$ cat src/rtl/aes_axis_cmd_framer.sv
// Frames a raw payload packet as cmd / key / IV / payload chunks for the AES AXI-Stream core.
// Optional build macro AES_FRAMER_PAD_EN: zero-pad unaligned packets to a 4-word boundary.
module aes_axis_cmd_framer #(
  parameter int C_AXIS_TDATA_WIDTH = 32,
  parameter int KEY_WORDS          = 4,
  parameter int IV_WORDS           = 4,
  parameter int MAX_PAYLOAD_WORDS  = 2048
) (
  input  logic                            s00_axis_aclk,
  input  logic                            s00_axis_aresetn,
  input  logic [31:0]                     cfg_cmd,
  input  logic [32*KEY_WORDS-1:0]         cfg_key,
  input  logic [32*IV_WORDS-1:0]          cfg_iv,
  input  logic                            cfg_key_new,
  input  logic                            cfg_iv_en,
  input  logic                            s00_axis_tvalid,
  output logic                            s00_axis_tready,
  input  logic [C_AXIS_TDATA_WIDTH-1:0]   s00_axis_tdata,
  input  logic                            s00_axis_tlast,
  output logic                            m00_axis_tvalid,
  input  logic                            m00_axis_tready,
  output logic [C_AXIS_TDATA_WIDTH-1:0]   m00_axis_tdata,
  output logic [C_AXIS_TDATA_WIDTH/8-1:0] m00_axis_tstrb,
  output logic                            m00_axis_tlast,
  output logic                            busy,
  output logic                            err_unaligned
);

  localparam int KW = 32 * KEY_WORDS;
  localparam int IW = 32 * IV_WORDS;
  localparam int PW = $clog2(MAX_PAYLOAD_WORDS) + 1;
  localparam int WW = $clog2((KEY_WORDS > IV_WORDS) ? KEY_WORDS : IV_WORDS) + 1;

`ifdef AES_FRAMER_PAD_EN
  typedef enum logic [2:0] {IDLE, CMD, KEY, IV, PAYLOAD, PAD} state_t;
`else
  typedef enum logic [2:0] {IDLE, CMD, KEY, IV, PAYLOAD} state_t;
`endif

  state_t          state, state_nxt;
  logic [31:0]     cmd_q;
  logic [KW-1:0]   key_sr;
  logic [IW-1:0]   iv_sr;
  logic            iv_en_q, key_pending;
  logic [WW-1:0]   wcnt, wcnt_nxt;
  logic [PW-1:0]   pcnt, pcnt_nxt, pinc;
  logic            err_q, err_nxt;
  logic            latch, key_rot, iv_rot, kp_clr;

  assign pinc           = pcnt + 1'b1;
  assign busy           = (state != IDLE);
  assign err_unaligned  = err_q;
  assign m00_axis_tstrb = '1;

  always_ff @(posedge s00_axis_aclk or negedge s00_axis_aresetn) begin
    if (!s00_axis_aresetn) state <= IDLE;
    else                   state <= state_nxt;
  end

  // Key and IV are rotated rather than shifted so a full pass restores the
  // original order; the IV is resent from the same register in every chunk.
  always_ff @(posedge s00_axis_aclk or negedge s00_axis_aresetn) begin
    if (!s00_axis_aresetn) begin
      cmd_q       <= '0;
      key_sr      <= '0;
      iv_sr       <= '0;
      iv_en_q     <= 1'b0;
      key_pending <= 1'b0;
      wcnt        <= '0;
      pcnt        <= '0;
      err_q       <= 1'b0;
    end else begin
      wcnt  <= wcnt_nxt;
      pcnt  <= pcnt_nxt;
      err_q <= err_nxt;
      if (latch) begin
        cmd_q       <= cfg_cmd;
        key_sr      <= cfg_key;
        iv_sr       <= cfg_iv;
        iv_en_q     <= cfg_iv_en;
        key_pending <= cfg_key_new;
      end else begin
        if (kp_clr)  key_pending <= 1'b0;
        if (key_rot) key_sr <= {key_sr[KW-33:0], key_sr[KW-1 -: 32]};
        if (iv_rot)  iv_sr  <= {iv_sr[IW-33:0], iv_sr[IW-1 -: 32]};
      end
    end
  end

  always_comb begin
    state_nxt       = state;
    s00_axis_tready = 1'b0;
    m00_axis_tvalid = 1'b0;
    m00_axis_tdata  = '0;
    m00_axis_tlast  = 1'b0;
    wcnt_nxt        = wcnt;
    pcnt_nxt        = pcnt;
    err_nxt         = 1'b0;
    latch           = 1'b0;
    key_rot         = 1'b0;
    iv_rot          = 1'b0;
    kp_clr          = 1'b0;
    unique case (state)
      IDLE: begin
        if (s00_axis_tvalid) begin
          latch     = 1'b1;
          state_nxt = CMD;
        end
      end
      CMD: begin
        m00_axis_tvalid = 1'b1;
        m00_axis_tdata  = cmd_q;
        pcnt_nxt        = '0;
        wcnt_nxt        = '0;
        if (m00_axis_tready) begin
          if (key_pending)  state_nxt = KEY;
          else if (iv_en_q) state_nxt = IV;
          else              state_nxt = PAYLOAD;
        end
      end
      KEY: begin
        m00_axis_tvalid = 1'b1;
        m00_axis_tdata  = key_sr[KW-1 -: 32];
        if (m00_axis_tready) begin
          key_rot = 1'b1;
          if (wcnt == WW'(KEY_WORDS - 1)) begin
            wcnt_nxt  = '0;
            kp_clr    = 1'b1;
            state_nxt = iv_en_q ? IV : PAYLOAD;
          end else begin
            wcnt_nxt = wcnt + 1'b1;
          end
        end
      end
      IV: begin
        m00_axis_tvalid = 1'b1;
        m00_axis_tdata  = iv_sr[IW-1 -: 32];
        if (m00_axis_tready) begin
          iv_rot = 1'b1;
          if (wcnt == WW'(IV_WORDS - 1)) begin
            wcnt_nxt  = '0;
            state_nxt = PAYLOAD;
          end else begin
            wcnt_nxt = wcnt + 1'b1;
          end
        end
      end
      PAYLOAD: begin
        m00_axis_tvalid = s00_axis_tvalid;
        s00_axis_tready = m00_axis_tready;
        m00_axis_tdata  = s00_axis_tdata;
        // tlast is decoded from the presented word so it stays stable while stalled
        if (s00_axis_tlast) begin
          if (pinc[1:0] == 2'b00) begin
            m00_axis_tlast = 1'b1;
            if (s00_axis_tvalid && m00_axis_tready) begin
              pcnt_nxt  = '0;
              state_nxt = IDLE;
            end
          end else begin
`ifdef AES_FRAMER_PAD_EN
            if (s00_axis_tvalid && m00_axis_tready) begin
              err_nxt   = 1'b1;
              pcnt_nxt  = pinc;
              state_nxt = PAD;
            end
`else
            m00_axis_tlast = 1'b1;
            if (s00_axis_tvalid && m00_axis_tready) begin
              err_nxt   = 1'b1;
              pcnt_nxt  = '0;
              state_nxt = IDLE;
            end
`endif
          end
        end else if (pinc == PW'(MAX_PAYLOAD_WORDS)) begin
          m00_axis_tlast = 1'b1;
          if (s00_axis_tvalid && m00_axis_tready) begin
            pcnt_nxt  = '0;
            state_nxt = CMD;
          end
        end else if (s00_axis_tvalid && m00_axis_tready) begin
          pcnt_nxt = pinc;
        end
      end
`ifdef AES_FRAMER_PAD_EN
      PAD: begin
        m00_axis_tvalid = 1'b1;
        m00_axis_tlast  = (pinc[1:0] == 2'b00);
        if (m00_axis_tready) begin
          if (pinc[1:0] == 2'b00) begin
            pcnt_nxt  = '0;
            state_nxt = IDLE;
          end else begin
            pcnt_nxt = pinc;
          end
        end
      end
`endif
      default: state_nxt = IDLE;
    endcase
  end

endmodule

$ cat config.mk
export PLATFORM = asap7
export DESIGN_NAME = aes_axis_cmd_framer
export DESIGN_NICKNAME = d
export VERILOG_FILES = /design/src/rtl/aes_axis_cmd_framer.sv
export SDC_FILE = /design/constraint.sdc
export NUM_CORES = 1
export LEC_CHECK = 0
export BUFFER_PORTS_ARGS = -buffer_cell BUFx2_ASAP7_75t_R
export CAP_MARGIN = 15
export CELL_PAD_IN_SITES_DETAIL_PLACEMENT = 1
export CELL_PAD_IN_SITES_GLOBAL_PLACEMENT = 1
export CORE_MARGIN = 1.5
export CORE_UTILIZATION = 41
export CORNER = WC
export DETAILED_ROUTE_END_ITERATION = 12
export PLACE_DENSITY = 0.75
export SETUP_SLACK_MARGIN = 50.0
export SLEW_MARGIN = 30
export SYNTH_ARGS = -nofsm -noshare
export SYNTH_HDL_FRONTEND = slang
export SYNTH_SLANG_ARGS = --single-unit
$ cat constraint.sdc
# times in ps, capacitances in fF
create_clock -name s00_axis_aclk -period 490 [get_ports s00_axis_aclk]
set_clock_uncertainty 10 [all_clocks]
set_input_delay 98 -clock s00_axis_aclk [delete_from_list [all_inputs] [get_ports s00_axis_aclk]]
set_output_delay 98 -clock s00_axis_aclk [all_outputs]
set_load 1 [all_outputs]
==> reports/summary.txt, run 1 <==
Run status - finished with violations
GRT Total Usage - 10.9%
Initial Util - 41.5%
Fin crit period - 609 ps
Average size of a mapped cell - 0.157 sq um
Yosys reg bits - 309
Post-layout util - 54.4%
Final period util - 124%
CTS buffer count - 19
Total Wirelength - 7390 um
1st-iter DRT viols - 602
FFs w/ async S/R, synth - 100%
Critical path peak fanout - 10
Setup TNS - -13047 ps
R2r startpoint - state[1]$_DFFE_PN0P_
CP Class - flop to primary output
Fmax achieved - 1640 MHz
Residual DRC - 0
Total number of vias - 19300
Syn. warnings - 1
Die width - 27.3 um
Final Max Tran Viols - 0
CTS tree - built
# rows - 89
Worst Setup EP - m00_axis_tdata[2]
Sequential share of the synthesized area - 48.5%
H-Tree Depth - 1
Area Growth Syn to Fin - 31.1%
Final setup viols - 318
Worst r2r dst - key_sr[19]$_DFFE_PN0P_
Avg WL per Cell - 2.99 um
CP required - 382 ps
VDD IR-drop max - 0.00308 V
Most numerous cell in the Yosys netlist - DFFASRHQNx1
Gpl congestion - 0.566
Grt ovf - 0
Final WS setup - -119 ps
Vias per inst - 7.80
Failing checks - setup timing
Least-Margin Pin Slew - 159 ps
Final ANT Viol Nets - 0
Clock slew seen by the registers of the worst setup and hold paths - 23 ps
Dpl ws - -13.2 ps
Reg-to-reg setup timing slack - -62 ps
Post-DP HPWL - 5310 um
Final hold slack - 12.0 ps
Mapped Cells - 1543
Largest net degree at the start of global routing - 77
Ports - 368
Hold Fails Final Rpt - 0
Most frequent CP cell - BUFx3
Antenna diodes - 0
Nature of the critical path endpoint - primary output
Crit path cell chain - BUFx3 > OR3x2 > BUFx6f > OAI22x1 > AO221x1 > BUFx3
# fillers - 3827
Die ar. - 744 sq um
Yosys cell types - 37
Worst setup SP type - flop
Worst r2r path cells - 11
Hold Crit Class - primary input to flop
Initial DRT Pass Iterations - 4
RSZ-0062 raised after global routing - yes
Worst-Skew Late Latency - 129 ps
Worst slew margin - 50.2%
Nets - 2609
Most used DFF post-synth - DFFASRHQNx1
Slowest CP cell - DFFASRHQNx1
Die Ht - 27.3 um
Top post-synthesis cells by count - DFFASRHQNx1, NAND2x1, OA211x2
Critical path arrival - 501 ps
Post-route cell area - 317 sq um
Synth Cell Area - 242 sq um
Core area - 583 sq um
First-pass GRT wire length - 10200 um
CTS Root Cell - BUFx8
Max incr delay on CP - 113 ps
Worst-case clock buffer depth - 3
Port bufs - 363
Share of cells above drive strength 1 - 43.2%
CTS sink count - 309
Area contributors post-synth - DFFASRHQNx1, OA211x2, AOI21x1
PD cells - 9860 nW/um^2
Post-DP Area - 291 sq um
Post-synth top area cell - DFFASRHQNx1
Pleak - 3530 nW
Vias in the first global route - 17100
Post-synth top area share - 48.5%
Max Cap Violations - 0
Setup crit start - state[0]$_DFFE_PN0P_
==> area by class of cell <==
class	count	area (sq um)	share of cell area, %
Clock buffer	27	6.81	2.15
Clock inverter	7	0.642	0.202
Inverter	54	2.39	0.755
Multi-Input combinational cell	1027	115	36.4
Sequential cell	309	117	37.0
Tap cell	178	5.19	1.64
Tie cell	313	13.7	4.32
Timing Repair Buffer	558	55.5	17.5
==> flip-flops by register name (all words and copies together), names as in the netlist <==
name,cells
iv_sr,128
state,3
iv_en_q,1
wcnt,3
err_unaligned,1
key_pending,1
pcnt,12
key_sr,128
cmd_q,32
==> per-stage QoR <==
stage / cells / power, W
final: 2473 / 0.00313
after global routing: 2473 / 0.00323
after CTS: 2408 / 0.00291
after detailed placement: 2347 / 0.00240
after global placement: 2347 / 0.00237
after floorplan: 1855 / 0.00217
==> layer usage <==
layer / vias up / global-route usage, % / wire length (um)
M1: 6703 / - / -
M6: 0 / 0 / 0
M4: 265 / 3.39 / 854
M7: - / 0 / 0
M2: 11000 / 27.3 / 2750
M3: 1341 / 19.7 / 3410
M5: 0 / 3.31 / 375
==> cells by family after synthesis <==
kind of cell | synth area share (%)
flops | 48.5
simple gates | 13.6
other cells | 0.0181
buf+inv | 5.95
xor+xnor | 0.199
compound gates | 31.7
==> placed cells by master, fill, tap and decap left out, drive strengths merged, types with 2 or more instances in the layout <==
cell	netlist	final
AND3	14	14
AND4	3	3
AO221	32	32
OA211	261	261
AND2	32	32
BUF	155	585
OAI22	32	32
OR4	6	6
OA21	1	2
AO21	51	53
OR3	16	16
NAND2	267	267
DFFASRHQN	309	309
NOR2	14	14
TIEHI	1	313
OR5	3	3
AND5	3	3
XNOR2	2	2
AO32	9	9
INV	54	61
AOI21	258	258
NAND3	3	3
OR2	8	8
AOI22	4	4
==> worst min path at each step <==
stage | slack (ps) | endpoint | start | cells after the start
6_report | 12 | cmd_q[1]$_DFFE_PN0P_ | cfg_cmd[1] | 3
5_1_grt | 4 | cmd_q[9]$_DFFE_PN0P_ | cfg_cmd[9] | 3
4_1_cts | 6 | iv_sr[91]$_DFFE_PN0P_ | s00_axis_aresetn | 2
3_5_place_dp | 73 | key_sr[23]$_DFFE_PN0P_ | key_sr[23]$_DFFE_PN0P_ | 1
3_3_place_gp | 72 | iv_sr[85]$_DFFE_PN0P_ | iv_sr[85]$_DFFE_PN0P_ | 1
2_1_floorplan | 60 | cmd_q[0]$_DFFE_PN0P_ | s00_axis_aresetn | 0
==> report_power, final <==
| part | internal [W] | switching, W | total, W |
|---|---|---|---|
| sequential | 0.000924 | 0.000193 | 0.00112 |
| combinational | 0.000789 | 0.000772 | 0.00156 |
| clock | 0.000232 | 0.000212 | 0.000444 |
==> worst max-delay path, delay by kind of cell, from the launching register on <==
family / cells / cell delay (ps)
buffers and inverters: 3 / 116
AO/OA/AOI/OAI: 2 / 70
AND/OR/NAND/NOR: 1 / 71
flip-flops: 1 / 113
==> what timing repair did <==
action,in CTS,in global routing
endpoints found under the hold margin,75,8
pin swaps,18,42
hold buffers,9,2
resized for setup,82,151
endpoints found under the setup margin,331,339
setup buffers,14,30
cloned,4,31
Note: power is estimated with default switching activity, not from simulation.
==> run 2: changes to the inputs <==
--- a/config.mk
+++ b/config.mk
@@ -8,12 +8,12 @@
 export BUFFER_PORTS_ARGS = -buffer_cell BUFx2_ASAP7_75t_R
 export CAP_MARGIN = 15
 export CELL_PAD_IN_SITES_DETAIL_PLACEMENT = 1
-export CELL_PAD_IN_SITES_GLOBAL_PLACEMENT = 1
+export CELL_PAD_IN_SITES_GLOBAL_PLACEMENT = 2
 export CORE_MARGIN = 1.5
-export CORE_UTILIZATION = 41
+export CORE_UTILIZATION = 35
 export CORNER = WC
 export DETAILED_ROUTE_END_ITERATION = 12
-export PLACE_DENSITY = 0.75
+export PLACE_DENSITY = 0.76
 export SETUP_SLACK_MARGIN = 50.0
 export SLEW_MARGIN = 30
 export SYNTH_ARGS = -nofsm -noshare
==> reports/summary.txt, run 2 (synthesis results as in run 1) <==
Vias in the first global route - 17400
Residual DRC - 0
CTS buffer count - 20
Failing checks - setup timing
Total Wirelength - 7300 um
Area Growth Syn to Fin - 28.9%
Share of cells above drive strength 1 - 42.6%
Grt ovf - 0
Worst-case clock buffer depth - 3
CTS sink count - 309
Initial DRT Pass Iterations - 4
Final setup viols - 231
CP required - 382 ps
Antenna diodes - 0
Most common cell after layout, fill and taps aside - BUFx2
Total number of vias - 19100
Initial Util - 35.5%
DR WL M4 - 670 um
Dpl ws - -10.4 ps
Die Ht - 29.3 um
Gpl congestion - 0.574
Fmax achieved - 1610 MHz
Final period util - 127%
RSZ-0062 raised after global routing - yes
First-pass GRT wire length - 10700 um
Post-DP HPWL - 5540 um
Critical path arrival - 513 ps
Fin crit period - 621 ps
1st-iter DRT viols - 580
Pleak - 3300 nW
Core area - 680 sq um
Critical path peak fanout - 6
Ports - 368
Hold Fails Final Rpt - 0
Final ANT Viol Nets - 0
Run status - finished with violations
Regs by FF count - iv_sr x128, key_sr x128, cmd_q x32
CTS Root Cell - BUFx8
Least-Margin Pin Slew - 205 ps
Final Max Tran Viols - 0
Die width - 29.3 um
Final hold slack - 3.58 ps
M2 WL - 3010 um
Commonest non-fill, non-tap cells in the layout - BUFx2, TIEHIx1, DFFASRHQNx1, OA211x2, AOI21x1
CP Class - flop to primary output
CTS tree - built
# rows - 96
Nets - 2577
VDD IR-drop max - 0.00274 V
H-Tree Depth - 1
# fillers - 4278
Hold Crit Class - primary input to async pin
Worst-Skew Late Latency - 130 ps
DR WL M3 - 3220 um
Worst setup SP type - flop
Vias per inst - 7.61
Avg WL per Cell - 2.91 um
Die ar. - 857 sq um
Max Cap Violations - 0
GRT Total Usage - 9.88%
PD cells - 9690 nW/um^2
Clock slew seen by the registers of the worst setup and hold paths - 21 ps
Port bufs - 363
Largest net degree at the start of global routing - 53
Worst slew margin - 36.1%
Final WS setup - -131 ps
Nature of the critical path endpoint - primary output
-- run 2: timing repair --
| action | in CTS | in global routing |
|---|---|---|
| hold buffers | 10 | 0 |
| setup endpoints to repair | 322 | 330 |
| hold endpoints to repair | 58 | 0 |
| gates cloned | 11 | 5 |
| resized for setup | 112 | 30 |
| pin swaps | 15 | 15 |
| setup buffers | 19 | 14 |
-- run 2: final cells by class --
cell class	instances	area [sq um]	share of cell area, %
tap	241	7.03	2.26
multi-input combinational	1025	116	37.1
tie	313	13.7	4.39
clock inverter	5	0.700	0.225
sequential	309	117	37.6
clock buffer	31	7.70	2.47
timing repair buffer	527	47.3	15.2
inverter	54	2.43	0.781
-- run 2: critical path: stages (launching register included) --
cell and delay (ps):
DFFASRHQNx1 100, BUFx3 42, OR3x2 81, BUFx6f 47
OAI22x1 36, AO221x1 47, BUFx3 28
-- run 2: metrics by stage --
stage	setup TNS (ps)	total power, W	cells	cell area (sq um)	utilization (%)
after detailed placement	-277	0.00241	2410	293	43.1
after global placement	-23.4	0.00239	2410	293	43.1
after CTS	-4630	0.00299	2486	309	45.4
final	-5720	0.00302	2505	312	45.8
after floorplan	-75.6	0.00217	1855	267	-
after global routing	-9220	0.00313	2505	312	45.8
-- run 2: worst paths after layout --
path / start / endpoint / slack, ps / cells past startpoint
min reg2reg: key_sr[89]$_DFFE_PN0P_ / key_sr[89]$_DFFE_PN0P_ / 71 / 1
max: state[1]$_DFFE_PN0P_ / m00_axis_tdata[4] / -131 / 6
min in group s00_axis_aclk: cfg_cmd[4] / cmd_q[4]$_DFFE_PN0P_ / 10 / 3
max reg2reg: pcnt[6]$_DFFE_PN0P_ / pcnt[7]$_DFFE_PN0P_ / -28 / 8
min: s00_axis_aresetn / cmd_q[30]$_DFFE_PN0P_ / 4 / 2
max in group asynchronous: s00_axis_aresetn / iv_sr[83]$_DFFE_PN0P_ / 269 / 3
-- run 2: routing by layer --
metal	global-route usage, %	share of wire [%]
M2	25.0	41
M7	0	0
M4	2.80	9.2
M5	3.40	5.5
M6	0	0
M3	17.7	44
-- run 2: report_power, final --
group	leakage (nW)	internal, W	total, W	switching [W]
Combinational	2290	0.000688	0.00143	0.000737
Clock	171	0.000259	0.000473	0.000213
Sequential	843	0.000924	0.00112	0.000193
Total	3300	0.00187	0.00302	0.00114
==> run 3: changes to the inputs <==
--- a/config.mk
+++ b/config.mk
@@ -6,14 +6,13 @@
 export NUM_CORES = 1
 export LEC_CHECK = 0
 export BUFFER_PORTS_ARGS = -buffer_cell BUFx2_ASAP7_75t_R
-export CAP_MARGIN = 15
 export CELL_PAD_IN_SITES_DETAIL_PLACEMENT = 1
 export CELL_PAD_IN_SITES_GLOBAL_PLACEMENT = 2
-export CORE_MARGIN = 1.5
+export CORE_MARGIN = 1.2
 export CORE_UTILIZATION = 35
 export CORNER = WC
 export DETAILED_ROUTE_END_ITERATION = 12
-export PLACE_DENSITY = 0.76
+export PLACE_DENSITY = 0.83
 export SETUP_SLACK_MARGIN = 50.0
 export SLEW_MARGIN = 30
 export SYNTH_ARGS = -nofsm -noshare
==> reports/summary.txt, run 3 (synthesis results as in run 1) <==
Hold Fails Final Rpt - 0
Final ANT Viol Nets - 0
H-Tree Depth - 1
Worst-Skew Late Latency - 130 ps
Initial DRT Pass Iterations - 4
Critical path arrival - 505 ps
Nets - 2625
Most common cell after layout, fill and taps aside - BUFx2
CP Class - flop to primary output
M2 WL - 2960 um
Die Ht - 28.7 um
Residual DRC - 0
DR WL M4 - 775 um
Crit path cell chain - INVx2 > OR3x2 > BUFx6f > OAI22x1 > AO221x1 > BUFx3
Gpl congestion - 0.585
CTS sink count - 309
Hold Crit Class - primary input to flop
CTS tree - built
Worst-case clock buffer depth - 3
Pwr Total - 0.00320 W
PD cells - 9950 nW/um^2
Post-DP Area - 293 sq um
Core area - 679 sq um
Final Max Tran Viols - 0
Worst setup SP type - flop
# rows - 96
Critical path peak fanout - 7
VDD IR-drop max - 0.00322 V
DR WL M3 - 3550 um
Initial Util - 35.6%
Avg WL per Cell - 2.96 um
Total Wirelength - 7550 um
Pleak - 3600 nW
Die width - 28.7 um
Die ar. - 822 sq um
Vias in the first global route - 17500
GRT Total Usage - 10.4%
Run status - finished with violations
Worst slew margin - 47.7%
Commonest non-fill, non-tap cells in the layout - BUFx2, TIEHIx1, DFFASRHQNx1, OA211x2, AOI21x1
Area Growth Syn to Fin - 33.1%
Final period util - 125%
Post-layout util - 47.4%
1st-iter DRT viols - 592
Max incr delay on CP - 115 ps
Antenna diodes - 0
Post-route cell area - 322 sq um
Slowest CP cell - DFFASRHQNx1
Clock slew seen by the registers of the worst setup and hold paths - 23 ps
Fmax achieved - 1630 MHz
Final setup viols - 323
Largest net degree at the start of global routing - 54
Post-DP HPWL - 5430 um
Share of cells above drive strength 1 - 43.9%
CP required - 382 ps
Vias per inst - 7.61
Failing checks - setup timing
Max Cap Violations - 0
Nature of the critical path endpoint - primary output
Final WS setup - -123 ps
Regs by FF count - iv_sr x128, key_sr x128, cmd_q x32
Total number of vias - 19400
RSZ-0062 raised after global routing - yes
First-pass GRT wire length - 10800 um
Fin crit period - 613 ps
Port bufs - 363
Ports - 368
Grt ovf - 0
Least-Margin Pin Slew - 167 ps
CTS buffer count - 19
CTS Root Cell - BUFx8
## run 3: cell count changes in the layout (fill, tap and decap cells not counted), moves of 4 or more
cell     change
BUFx16f      -4
BUFx12f     +34
BUFx6f      +19
BUFx2       -10
BUFx3        +6
BUFx4f       +5
## run 3: path summary, 6_finish.rpt
kind | to | start | cells after the start | slack (ps)
worst min register to register | iv_sr[19]$_DFFE_PN0P_ | iv_sr[19]$_DFFE_PN0P_ | 1 | 72
worst max register to register | iv_sr[0]$_DFFE_PN0P_ | state[0]$_DFFE_PN0P_ | 13 | -91
worst min-delay path | cmd_q[17]$_DFFE_PN0P_ | cfg_cmd[17] | 3 | 11
min in group asynchronous | iv_sr[63]$_DFFE_PN0P_ | s00_axis_aresetn | 3 | 20
worst max-delay path | m00_axis_tdata[10] | state[0]$_DFFE_PN0P_ | 6 | -123
max in group asynchronous | key_sr[91]$_DFFE_PN0P_ | s00_axis_aresetn | 4 | 269
## run 3: what timing repair did
action / in CTS / in global routing
endpoints found under the setup margin: 335 / 332
hold endpoints to repair: 59 / 0
pin swaps: 29 / 49
hold buffers: 11 / 0
gates cloned: 22 / 16
resized for setup: 194 / 106
setup buffers: 30 / 23
## run 3: area by class of cell
class | instances | area [sq um]
multi-input combinational | 1027 | 116
fill | 4186 | 357
clock inverter | 2 | 0.233
clock buffer | 31 | 7.33
tie | 313 | 13.7
sequential | 309 | 117
inverter | 54 | 2.41
timing repair buffer | 574 | 58.1
tap | 241 | 7.03
## run 3: critical path, delay by kind of cell (launching register included)
kind,cells,cell delay [ps]
AOI/OAI and AO/OA,2,75
buffers and inverters,3,100
DFF,1,115
and+or+nand+nor,1,81
## run 3: metrics by stage
| step | worst slack, ps | setup TNS (ps) | instances | hold slack (ps) |
|---|---|---|---|---|
| final | -123 | -22682 | 2551 | 11.2 |
| after global routing | -139 | -26373 | 2551 | 5.02 |
| after CTS | -127 | -4336 | 2512 | 5.49 |
| after detailed placement | -7.05 | -196 | 2416 | 72.5 |
| after global placement | 0.703 | 0 | 2416 | 71.1 |
| after floorplan | -13.1 | -75.6 | 1855 | 59.8 |
## run 3: routing by layer
layer | vias up | GRT usage, % | share of wire, %
M4 | 219 | 3.17 | 10
M5 | 0 | 2.21 | 3.5
M1 | 6734 | - | -
M7 | - | 0 | 0
M3 | 1279 | 19.9 | 47
M2 | 11200 | 26.0 | 39
M6 | 0 | 0 | 0
## run 3: where the power goes
part           total, W  leakage, nW  switching (W)  internal (W)
Sequential      0.00112          843       0.000194      0.000924
Combinational   0.00163         2600       0.000789      0.000841
Clock          0.000451          158       0.000207      0.000243
Total           0.00320         3600        0.00119       0.00201
